<file path="config.mk">
export PLATFORM = asap7
export DESIGN_NAME = imem_port_arbiter
export DESIGN_NICKNAME = d
export VERILOG_FILES = /design/src/rtl/imem_arb_pkg.sv /design/src/rtl/imem_addr_check.sv /design/src/rtl/imem_port_arbiter.sv
export SDC_FILE = /design/constraint.sdc
export NUM_CORES = 1
export LEC_CHECK = 0
export BUFFER_PORTS_ARGS = -buffer_cell BUFx2_ASAP7_75t_R
export CAP_MARGIN = 20
export CORE_MARGIN = 0.5
export CORE_UTILIZATION = 30
export CORNER = BC
export CTS_BUF_LIST = BUFx8_ASAP7_75t_R BUFx16f_ASAP7_75t_R
export DETAILED_ROUTE_END_ITERATION = 8
export PLACE_DENSITY = 0.86
export SYNTH_ARGS = -nofsm -noshare
export SYNTH_HDL_FRONTEND = slang
export SYNTH_SLANG_ARGS = --single-unit
</file>
<file path="constraint.sdc">
# times in ps, capacitances in fF
create_clock -name clk -period 237 [get_ports clk]
set_input_delay 47.4 -clock clk [delete_from_list [all_inputs] [get_ports clk]]
set_output_delay 47.4 -clock clk [all_outputs]
set_load 2 [all_outputs]
</file>
<file path="src/rtl/imem_arb_pkg.sv">
// rtl/imem_arb_pkg.sv - shared types for the instruction-memory port arbiter
package imem_arb_pkg;

    typedef enum logic {
        LOAD = 1'b0,
        RUN  = 1'b1
    } arb_state_t;

    typedef enum logic {
        REQ_FETCH  = 1'b0,
        REQ_LOADER = 1'b1
    } req_id_t;

    typedef struct packed {
        logic    valid;
        req_id_t id;
        logic    err;
        logic    we;
    } rsp_info_t;

endpackage

</file>
<file path="src/rtl/imem_addr_check.sv">
// rtl/imem_addr_check.sv - word alignment and range screen for memory requests
module imem_addr_check #(
    parameter int unsigned MEM_BYTES = 1024
) (
    input  logic [31:0] addr,
    output logic        legal
);

    localparam logic [31:0] LAST_WORD = 32'(MEM_BYTES - 4);

    assign legal = (addr[1:0] == 2'b00) && (addr <= LAST_WORD);

endmodule

</file>
<file path="src/rtl/imem_port_arbiter.sv">
// rtl/imem_port_arbiter.sv - shares the instruction memory port between core fetch and loader
module imem_port_arbiter
    import imem_arb_pkg::*;
#(
    parameter int unsigned MEM_BYTES  = 1024,
    parameter int unsigned STARVE_MAX = 4
) (
    input  logic        clk,
    input  logic        rst_n,
    input  logic        boot_done,
    input  logic        f_req_valid,
    input  logic [31:0] f_req_addr,
    output logic        f_req_ready,
    output logic        f_rsp_valid,
    output logic [31:0] f_rsp_data,
    output logic        f_rsp_err,
    input  logic        l_req_valid,
    input  logic        l_req_we,
    input  logic [31:0] l_req_addr,
    input  logic [31:0] l_req_wdata,
    output logic        l_req_ready,
    output logic        l_rsp_valid,
    output logic [31:0] l_rsp_data,
    output logic        l_rsp_err,
    output logic        mem_en,
    output logic        mem_we,
    output logic [31:0] mem_addr,
    output logic [31:0] mem_wdata,
    input  logic [31:0] mem_rdata
);

    localparam int unsigned        CNT_W      = $clog2(STARVE_MAX + 1);
    localparam logic [CNT_W-1:0]   STARVE_LIM = CNT_W'(STARVE_MAX);

    arb_state_t       state_q, state_d;
    logic [CNT_W-1:0] starve_q, starve_d;
    rsp_info_t        rsp_q, rsp_d;

    logic        f_grant, l_grant, any_grant;
    logic [31:0] sel_addr;
    logic        sel_legal;
    logic [31:0] rsp_data;

    always_comb begin
        state_d  = state_q;
        starve_d = '0;
        f_grant  = 1'b0;
        l_grant  = 1'b0;

        if (state_q == LOAD) begin
            l_grant = l_req_valid;
            if (boot_done) begin
                state_d = RUN;
            end
        end else begin
            // Loader wins unless fetch has already waited out STARVE_MAX loader grants.
            if (f_req_valid && (starve_q == STARVE_LIM)) begin
                f_grant = 1'b1;
            end else if (l_req_valid) begin
                l_grant = 1'b1;
            end else begin
                f_grant = f_req_valid;
            end

            if (f_req_valid && l_grant && (starve_q != STARVE_LIM)) begin
                starve_d = starve_q + 1'b1;
            end
        end
    end

    assign any_grant = f_grant | l_grant;
    assign sel_addr  = f_grant ? f_req_addr : l_req_addr;

    imem_addr_check #(
        .MEM_BYTES(MEM_BYTES)
    ) u_addr_check (
        .addr (sel_addr),
        .legal(sel_legal)
    );

    always_comb begin
        rsp_d       = '0;
        rsp_d.valid = any_grant;
        rsp_d.id    = f_grant ? REQ_FETCH : REQ_LOADER;
        rsp_d.err   = any_grant & ~sel_legal;
        rsp_d.we    = l_grant & l_req_we;
    end

    always_ff @(posedge clk or negedge rst_n) begin
        if (!rst_n) begin
            state_q  <= LOAD;
            starve_q <= '0;
            rsp_q    <= '0;
        end else begin
            state_q  <= state_d;
            starve_q <= starve_d;
            rsp_q    <= rsp_d;
        end
    end

    assign f_req_ready = f_grant;
    assign l_req_ready = l_grant;

    assign mem_en    = any_grant & sel_legal;
    assign mem_we    = mem_en & l_grant & l_req_we;
    assign mem_addr  = mem_en ? sel_addr : 32'h0;
    assign mem_wdata = mem_we ? l_req_wdata : 32'h0;

    // Write acks and errored accesses return zero rather than whatever the memory last read.
    assign rsp_data = (rsp_q.valid && !rsp_q.err && !rsp_q.we) ? mem_rdata : 32'h0;

    assign f_rsp_valid = rsp_q.valid && (rsp_q.id == REQ_FETCH);
    assign f_rsp_data  = f_rsp_valid ? rsp_data : 32'h0;
    assign f_rsp_err   = f_rsp_valid & rsp_q.err;

    assign l_rsp_valid = rsp_q.valid && (rsp_q.id == REQ_LOADER);
    assign l_rsp_data  = l_rsp_valid ? rsp_data : 32'h0;
    assign l_rsp_err   = l_rsp_valid & rsp_q.err;

endmodule

</file>
==> results of run 1 <==
==> stage by stage <==
| stage | power [mW] | std cells |
|---|---|---|
| global route | 0.2416 | 539 |
| detailed placement | 0.1559 | 533 |
| CTS | 0.2318 | 536 |
| global placement | 0.1544 | 533 |
| finish | 0.2344 | 539 |
| floorplan | 0.09372 | 246 |
==> cells in the mapped netlist <==
master,count
AND2x2,72
BUFx2,34
AND2x4,29
AND3x1,20
OA21x2,9
DFFASRHQNx1,8
INVx1,8
OR4x1,6
OR5x1,6
BUFx12f,3
AND4x1,2
NAND2x1,2
NOR2x1,2
NOR3x1,2
OR2x2,2
XOR2x2,2
AND3x4,1
AND5x1,1
AO21x1,1
AO31x2,1
NOR3x2,1
OAI21x1,1
OR3x1,1
TIEHIx1,1
TIELOx1,1
==> routing by layer <==
layer | share of wire (%) | global-route usage, %
M2 | 29 | 16.26
M3 | 44 | 18.92
M4 | 19 | 8.081
M5 | 7.5 | 4.649
M6 | 0 | 0
M7 | 0 | 0
==> cells by family (layout without fill, tap and decap cells) <==
group                  count (synthesis)  after routing
buffers and inverters                 45            274
AND/OR/NAND/NOR                      147            147
XOR/XNOR                               2              2
flip-flops                             8              8
AO/OA/AOI/OAI                         12             12
other                                  2             32
==> flip-flops by register name, indices dropped and copies added (netlist names) <==
signal,flops
state_q,1
starve_q,3
rsp_q,4
==> power by group through the flow <==
stage	clock network, mW	registers (mW)	logic (mW)
after floorplan	0	0.0427	0.0510
after global placement	0	0.0430	0.111
after detailed placement	0	0.0431	0.113
after CTS	0.0745	0.0425	0.115
after global routing	0.0760	0.0428	0.123
final	0.0737	0.0426	0.118
==> worst max path at each step <==
stage                         startpoint             to  slack [ps]
after floorplan            l_req_addr[1]  mem_wdata[22]         0.7
after global placement     l_req_addr[1]  mem_wdata[23]         -14
after detailed placement   l_req_addr[1]  mem_wdata[22]         -16
after CTS                    starve_q[2]  mem_wdata[22]         -14
after global routing      l_req_addr[11]   mem_wdata[1]         -19
final                     l_req_addr[11]   mem_wdata[1]         -15
==> final cells by class <==
class | count | area, um2
Fill cell | 343 | 29.17
Timing Repair Buffer | 263 | 22.69
Multi-Input combinational cell | 161 | 17.45
Sequential cell | 8 | 3.033
Tap cell | 64 | 1.866
Tie cell | 32 | 1.400
Clock buffer | 3 | 0.5249
Inverter | 8 | 0.3791
==> worst max-delay path: stages <==
cell and delay (ps):
BUFx6f 9, OR4x1 27, OR5x1 35, NOR3x2 11, AND3x4 27, BUFx6f 18
AND2x4 15, BUFx6f 12
==> timing repair <==
action | in CTS | in global routing
resized for setup | 77 | 53
pin swaps | 6 | 17
setup endpoints to repair | 74 | 96
gates cloned | 0 | 2
setup buffers | 0 | 1
hold buffers | 0 | 0
==> reports/metrics.yaml, run 1 <==
power_and_ir_drop:
  p_comb_share_pct: 50.4
  p_per_area_nw_per_um2: 4952
  p_leak_nw: 37.92
  p_int_mw: 0.1643
  swShare_pct: 29.89
  power_switching_mw: 0.07006
  p_seq_share_pct: 18.2
  ir_drop_uv: 2178
  clkPwrFrac_pct: 31.5
yosys:
  synth_comb_area_leader: "simple AND/OR/NAND/NOR gates"
  postSynthCellCount: 216
  synth_cell_type_count: 25
  synth-simple-area-share_pct: 64.58
  synth-xor-area-share_pct: 1.351
  yosys-top-cells-area: "AND2x2 27%, AND2x4 18%, DFFASRHQNx1 13%"
  ys_ff_latch: 8
  yosys.area.top_type: "AND2x2"
  yosysWarnings: 1
  postSynthAreaPerCell_um2: 0.1100
  synthAdderAreaFrac_pct: 0
  synth_area_um2: 23.75
  yosysTopAreaCellShare_pct: 26.52
  yosysSeqAreaShare_pct: 12.77
  synth_compound_area_share_pct: 5.709
clock_tree:
  htreeDepth: 1
  cts_tree: "done"
  clockBufferDepth: 2
  cts_sinks: 8
  cts-root-buf: "BUFx8"
  clk_pin_slew_ps: 7
  clock_latency_ps: 31
  cts_inserted_buffers: 3
detailed_routing:
  drt_wl_total_um: 855
  ant_nets: 0
  vias_per_cell: 5.404
  wire_per_inst_um: 1.586
  vias: 2913
  wl_m4_um: 165
  dr.pass1.iters: 4
  m2_length_um: 244
  route.detailed.drc: 0
  drtIter0Drc: 29
  wl_m3_um: 379
setup_path:
  reg2reg_depth: 8
  worst_ep_required_time_ps: 190
  r2r_end: "rsp_q[1]"
  path_max_fanout: 7
  arrival_ps: 205
  critPathKind: "input pin to output port"
  r2r-start: "starve_q[2]"
  cp-start-kind: "input pin"
  reg2reg_slack_ps: 67
  cp-end-kind: "output port"
layout:
  stdcell_area_um2: 47.34
  fin_nets: 611
  n_antenna_cell: 0
  finish.utilization_pct: 61.87
  area_growth_pct: 99.32
  final_cell_mix: "204 x BUFx2, 69 x AND2x2, 41 x BUFx6f, 32 x AND2x4, 24 x TIELOx1"
  layout_commonest_cell: "BUFx2"
  drive_gt1_share_pct: 81.68
placement:
  gp_congestion: 0.6273
  post-dp-hpwl_um: 705.5
  dpl_cell_area_um2: 43.13
  port_buffers: 245
  pre_cts_slack_ps: -15.63
floorplan:
  dieArea_um2: 97.95
  initial_utilization_pct: 31.04
  io_pins: 270
  fp-row-count: 32
  die_h_um: 9.897
  die_x_um: 9.897
  core_area_um2: 76.52
sta:
  rsz0062_at_grt: "yes"
  tightest_slew_ps: 58.93
  fin_skew_ps: 0.4729
  hold_violations: 0
  max-slew-margin-rel_pct: 81.58
  finalCritPeriodShare_pct: 106.5
  setup_viol: 42
  worst_slack_ps: -15.41
  setup_tns_ps: -559.8
  fin_crit_ps: 252.4
  slew_viol_final: 0
  hold_slack_ps: 14.95
  fmax_mhz: 3962
outcome:
  violations: "setup timing"
  outcome: "finished with violations"
run:
  drv.max_cap_violation_count: 0
global_route:
  grt_max_degree: 33
  grt_pass1_wl_mm: 1.283
  grt_usage_pct: 9.712
  grt_overflow_total: 0
  grt_pass1_vias: 3108
hold_path:
  hp-class: "input pin to asynchronous set/reset pin"
Power figures use the tool's default switching activity.
==> run 2: changes to the inputs <==
--- a/config.mk
+++ b/config.mk
@@ -12,6 +12,7 @@
 export CORNER = BC
 export CTS_BUF_LIST = BUFx8_ASAP7_75t_R BUFx16f_ASAP7_75t_R
 export DETAILED_ROUTE_END_ITERATION = 8
+export HOLD_SLACK_MARGIN = 15.0
 export PLACE_DENSITY = 0.86
 export SYNTH_ARGS = -nofsm -noshare
 export SYNTH_HDL_FRONTEND = slang
==> run 2 against run 1 <==
  * The run still ends with setup timing unresolved
  * Final cell count up 0.37%
  * Register-to-register slack about the same
  * Sequential power about the same
  * Combinational power about the same
  * Fmax down 0.17%
  * Count of clock-buffer cells in the layout unchanged
  * Routed wire length up 0.12%
  * Clock power about the same
  * Setup slack worse by 0.43 ps
  * Power about the same
  * Via count up 0.62%
  * Largest cell class unchanged
==> reports/metrics.yaml, run 2 (synthesis gave the netlist of run 1 again) <==
power_and_ir_drop:
  clkPwrFrac_pct: 31.4  # about the same
  p_comb_share_pct: 50.4  # about the same
  power_switching_mw: 0.06998  # -0.10%
  p_per_area_nw_per_um2: 4968  # +0.32%
  p_leak_nw: 37.57  # -0.92%
  swShare_pct: 29.83  # -0.053 points
  ir_drop_uv: 2098  # -3.7%
  power_mw: 0.2346  # about the same
  p_int_mw: 0.1646  # +0.15%
  p_seq_share_pct: 18.2  # about the same
detailed_routing:
  dr.pass1.iters: 3  # -1
  ant_nets: 0  # unchanged
  vias: 2931  # +0.62%
  vias_per_cell: 5.418  # +0.25%
  drtIter0Drc: 35  # +21%
  wire_per_inst_um: 1.582  # -0.25%
  drt_wl_total_um: 856  # +0.12%
  route.detailed.drc: 0  # unchanged
layout:
  seq_area_um2: 3.033  # unchanged
  fin_nets: 613  # +0.33%
  n_fill_cell: 348  # +1.5%
  largest_reg_flops: 4  # unchanged
  fin_cells: 541  # +0.37%
  n_antenna_cell: 0  # unchanged
  layout_commonest_cell: "BUFx2"
  reg.largest.list: "rsp_q x4, starve_q x3, state_q x1"
  area_growth_pct: 98.83
  final_cell_mix: "208 x BUFx2, 71 x AND2x2, 39 x BUFx6f, 30 x AND2x4, 24 x TIELOx1"
  drive_gt1_share_pct: 81.76  # about the same
  regMostFlops: "rsp_q"
  multi_input_area_um2: 17.34  # -0.67%
sta:
  rsz0062_at_grt: "yes"
  hold_violations: 0  # unchanged
  setup_viol: 42  # unchanged
  max-slew-margin-rel_pct: 81.59  # about the same
  tightest_slew_ps: 58.91  # -0.01843 ps
  fmax_mhz: 3955  # -0.17%
  slew_viol_final: 0  # unchanged
  finalCritPeriodShare_pct: 106.7  # +0.18 points
  fin_skew_ps: 0.4729  # -0.00003800 ps
  fin_crit_ps: 252.8  # +0.4254 ps
  worst_slack_ps: -15.83  # -0.4254 ps
floorplan:
  core_area_um2: 76.52  # unchanged
  initial_utilization_pct: 31.04  # unchanged
  die_x_um: 9.897  # unchanged
  dieArea_um2: 97.95  # unchanged
  io_pins: 270  # unchanged
  fp-row-count: 32  # unchanged
  die_h_um: 9.897  # unchanged
clock_tree:
  cts_inserted_buffers: 3  # unchanged
  clk_pin_slew_ps: 7  # about the same
  htreeDepth: 1  # unchanged
  cts_tree: "done"
  cts_sinks: 8  # unchanged
  clockBufferDepth: 2  # unchanged
  cts-root-buf: "BUFx8"
  clock_latency_ps: 31  # about the same
global_route:
  m2_usage_pct: 16.45  # +0.19 points
  busiest_layer: "M3"
  grt_pass1_vias: 3110  # +0.064%
  grt_pass1_wl_mm: 1.292  # +0.70%
  grt.m4_usage_pct: 8.081  # unchanged
  grtUsagem3_pct: 19.18  # +0.25 points
  grt_max_degree: 33  # unchanged
  grt_usage_pct: 9.807  # +0.095 points
  grt_overflow_total: 0  # unchanged
setup_path:
  worst_ep_required_time_ps: 190  # about the same
  reg2reg_depth: 8  # unchanged
  cp-end-kind: "output port"
  path_max_fanout: 6  # -1
  critPathKind: "input pin to output port"
  arrival_ps: 205  # about the same
  cp-start-kind: "input pin"
hold_path:
  hp-class: "input pin to asynchronous set/reset pin"
placement:
  gp_congestion: 0.6273  # unchanged
  post-dp-hpwl_um: 705.5  # unchanged
  pre_cts_slack_ps: -15.63  # unchanged
  port_buffers: 245  # unchanged
  dp_cells: 533  # unchanged
outcome:
  outcome: "finished with violations"
  violations: "setup timing"
run:
  drv.max_cap_violation_count: 0  # unchanged
==> run 2: critical path: stages <==
cell and delay [ps]:
BUFx6f 9, OR4x1 27, OR5x1 35, NOR3x2 11, AND3x4 27, BUFx3 18, AND2x2 14, BUFx2 15
==> run 2: area by class of cell <==
type / count / share of cell area [%]
Tie cell: 32 / 2.964
Inverter: 8 / 0.8027
Multi-Input combinational cell: 161 / 36.71
Tap cell: 64 / 3.952
Clock buffer: 3 / 1.111
Timing Repair Buffer: 265 / 48.04
Sequential cell: 8 / 6.422
==> run 2: path summary, 6_finish.rpt <==
path / start / end / slack (ps)
max in group asynchronous: rst_n / rsp_q[3] / 201
hold / removal: rst_n / state_q / 27
setup reg to reg: starve_q[2] / rsp_q[1] / 67
min in group clk: l_req_valid / starve_q[1] / 31
hold reg to reg: state_q / state_q / 54
setup / recovery: l_req_addr[11] / mem_wdata[31] / -16
==> run 2: routing by layer <==
| layer | routed length [um] | up-vias |
|---|---|---|
| M4 | 167 | 106 |
| M3 | 378 | 333 |
| M2 | 246 | 1328 |
| M1 | - | 1164 |
| M5 | 64 | 0 |
| M7 | 0 | - |
| M6 | 0 | 0 |
==> run 2: power by group through the flow <==
stage | combinational, mW | clock (mW) | sequential, mW
floorplan | 0.0510 | 0 | 0.0427
global placement | 0.111 | 0 | 0.0430
global route | 0.123 | 0.0760 | 0.0428
finish | 0.118 | 0.0737 | 0.0426
detailed placement | 0.113 | 0 | 0.0431
CTS | 0.115 | 0.0745 | 0.0425
==> run 2: what timing repair did <==
item / in CTS / in global routing
hold buffers: 1 / 0
resized for setup: 77 / 44
hold endpoints to repair: 4 / 0
gates cloned: 0 / 3
pin swaps: 6 / 21
setup buffers: 0 / 1
endpoints found under the setup margin: 74 / 96
==> run 2: through the flow <==
stage	hold slack, ps	util, %	cell area (um2)	TNS [ps]
global placement	52.57	56.36	43.13	-487.3
floorplan	30.50	-	25.06	0
detailed placement	52.57	56.36	43.13	-548.7
finish	26.73	61.72	47.22	-561.4
global route	27.44	61.72	47.22	-703.1
CTS	26.42	59.70	45.68	-451.9
==> run 3: changes to the inputs <==
--- a/config.mk
+++ b/config.mk
@@ -14,6 +14,7 @@
 export DETAILED_ROUTE_END_ITERATION = 8
 export HOLD_SLACK_MARGIN = 15.0
 export PLACE_DENSITY = 0.86
+export SKIP_LAST_GASP = 1
 export SYNTH_ARGS = -nofsm -noshare
 export SYNTH_HDL_FRONTEND = slang
 export SYNTH_SLANG_ARGS = --single-unit
==> run 3 against run 2 <==
  * The run still ends with setup timing unresolved
  * Die area is the same
  * First-iteration DRC count fell by 31%
  * Global-route usage is essentially flat
  * Setup slack worse by 2.4 ps
  * Hold slack improved by 0.094 ps
  * Via count is essentially flat
  * Non-clock buffer count unchanged
  * Fmax fell by 0.93%
  * Routed wire length is 1.6% higher
  * Flip-flop and latch count is the same
  * Combinational power about the same
  * Critical path type unchanged
==> reports/metrics.yaml, run 3 (synthesis gave the netlist of run 1 again) <==
outcome:
  outcome: "finished with violations"
  violations: "setup timing"
placement:
  gp_congestion: 0.6273  # unchanged
  dp_cells: 533  # unchanged
  pre_cts_slack_ps: -15.63  # unchanged
  post-dp-hpwl_um: 705.5  # unchanged
  port_buffers: 245  # unchanged
  dpl_cell_area_um2: 43.13  # unchanged
clock_tree:
  clk_pin_slew_ps: 7  # about the same
  cts_inserted_buffers: 3  # unchanged
  cts-root-buf: "BUFx8"
  htreeDepth: 1  # unchanged
  cts_sinks: 8  # unchanged
  clockBufferDepth: 2  # unchanged
  cts_tree: "done"
  clock_latency_ps: 31  # about the same
sta:
  finalCritPeriodShare_pct: 107.7  # +1.0 points
  setup_viol: 42  # unchanged
  fmax_mhz: 3918  # -0.93%
  hold_slack_ps: 26.83  # +0.09380 ps
  tightest_slew_ps: 58.76  # -0.1511 ps
  fin_skew_ps: 0.4474  # -0.02547 ps
  max-slew-margin-rel_pct: 81.64  # about the same
  worst_slack_ps: -18.21  # -2.382 ps
  setup_tns_ps: -650.0  # -88.60 ps
  fin_crit_ps: 255.2  # +2.382 ps
  slew_viol_final: 0  # unchanged
  hold_violations: 0  # unchanged
  rsz0062_at_grt: "yes"
global_route:
  grt_max_degree: 33  # unchanged
  grt_overflow_total: 0  # unchanged
  grt_pass1_wl_mm: 1.291  # about the same
  grt_pass1_vias: 3108  # -0.064%
  grt_usage_pct: 9.800  # about the same
setup_path:
  crit_chain: "BUFx3 -> OR4x1 -> OR5x1 -> NOR3x2 -> AND3x4 -> BUFx6f -> AND2x4 -> BUFx6f"
  max_stage_delay_ps: 35  # about the same
  critPathKind: "input pin to output port"
  path_max_fanout: 7  # +1
  cp-start-kind: "input pin"
  crit_slowest_cell: "OR5x1"
  arrival_ps: 208  # +2 ps
  worst_ep_required_time_ps: 190  # about the same
  cp-end-kind: "output port"
  crit_path_frequent_cell: "BUFx6f"
detailed_routing:
  drtIter0Drc: 24  # -31%
  dr.pass1.iters: 2  # -1
  route.detailed.drc: 0  # unchanged
  vias: 2929  # -0.068%
  wire_per_inst_um: 1.608  # +1.6%
  drt_wl_total_um: 870  # +1.6%
  ant_nets: 0  # unchanged
  vias_per_cell: 5.414  # about the same
power_and_ir_drop:
  p_per_area_nw_per_um2: 4997  # +0.59%
  ir_drop_uv: 2087  # -0.50%
  p_leak_nw: 37.02  # -1.5%
  power_mw: 0.2341  # -0.22%
layout:
  final_cell_mix: "211 x BUFx2, 71 x AND2x2, 35 x BUFx6f, 30 x AND2x4, 24 x TIELOx1"
  drive_gt1_share_pct: 81.76  # unchanged
  stdcell_area_um2: 46.85  # -0.80%
  fin_nets: 613  # unchanged
  area_growth_pct: 97.24
  n_antenna_cell: 0  # unchanged
  fin_cells: 541  # unchanged
  regMostFlops: "rsp_q"
  largest_reg_flops: 4  # unchanged
  reg.largest.list: "rsp_q x4, starve_q x3, state_q x1"
  layout_commonest_cell: "BUFx2"
  finish.utilization_pct: 61.22  # -0.50 points
floorplan:
  initial_utilization_pct: 31.04  # unchanged
  dieArea_um2: 97.95  # unchanged
  io_pins: 270  # unchanged
  die_x_um: 9.897  # unchanged
  core_area_um2: 76.52  # unchanged
  die_h_um: 9.897  # unchanged
  fp-row-count: 32  # unchanged
hold_path:
  hp-class: "input pin to asynchronous set/reset pin"
run:
  drv.max_cap_violation_count: 0  # unchanged
==> run 3: changes by cell type in the layout (fill, tap and decap cells not counted) <==
cell	before	now
BUFx2	208	211
BUFx3	14	15
BUFx6f	39	35
AND3x2	1	2
AND3x4	2	1
==> run 3: routing by layer <==
| metal | global-route usage (%) | vias up | routed length, um |
|---|---|---|---|
| M3 | 19.18 | 332 | 380 |
| M4 | 8.081 | 106 | 167 |
| M1 | - | 1164 | - |
| M2 | 16.41 | 1327 | 255 |
| M7 | 0 | - | 0 |
| M5 | 4.649 | 0 | 65 |
| M6 | 0 | 0 | 0 |
==> run 3: area by class of cell <==
class | instances | area, um2
tie | 32 | 1.400
timing repair buffer | 265 | 22.41
fill | 350 | 29.67
inverter | 8 | 0.3791
tap | 64 | 1.866
multi-input combinational | 161 | 17.23
sequential | 8 | 3.033
clock buffer | 3 | 0.5249
==> run 3: worst paths after layout <==
| check | startpoint | endpoint | slack, ps | cells after the start |
|---|---|---|---|---|
| setup reg to reg | starve_q[2] | rsp_q[1] | 65 | 8 |
| min in group clk | l_req_valid | starve_q[0] | 32 | 2 |
| setup / recovery | l_req_addr[12] | mem_wdata[16] | -18 | 8 |
| max in group asynchronous | rst_n | rsp_q[3] | 201 | 2 |
| hold reg to reg | state_q | state_q | 52 | 2 |
| hold / removal | rst_n | state_q | 27 | 2 |
==> run 3: where the power goes <==
group | leakage, nW | internal [mW] | switching [mW]
logic | 35.6 | 0.0665 | 0.0514
clock network | 0.457 | 0.0570 | 0.0167
registers | 0.929 | 0.0406 | 0.00186
==> run 3: worst max-delay path, delay by kind of cell <==
family / cells / cell delay, ps
and+or+nand+nor: 5 / 116
buffers and inverters: 3 / 40
==> run 3: timing repair <==
item	in CTS	in global routing
hold buffers	1	0
setup buffers	0	1
pin swaps	6	20
gates resized for setup	73	37
setup endpoints to repair	74	96
gates cloned	0	3
endpoints found under the hold margin	4	0
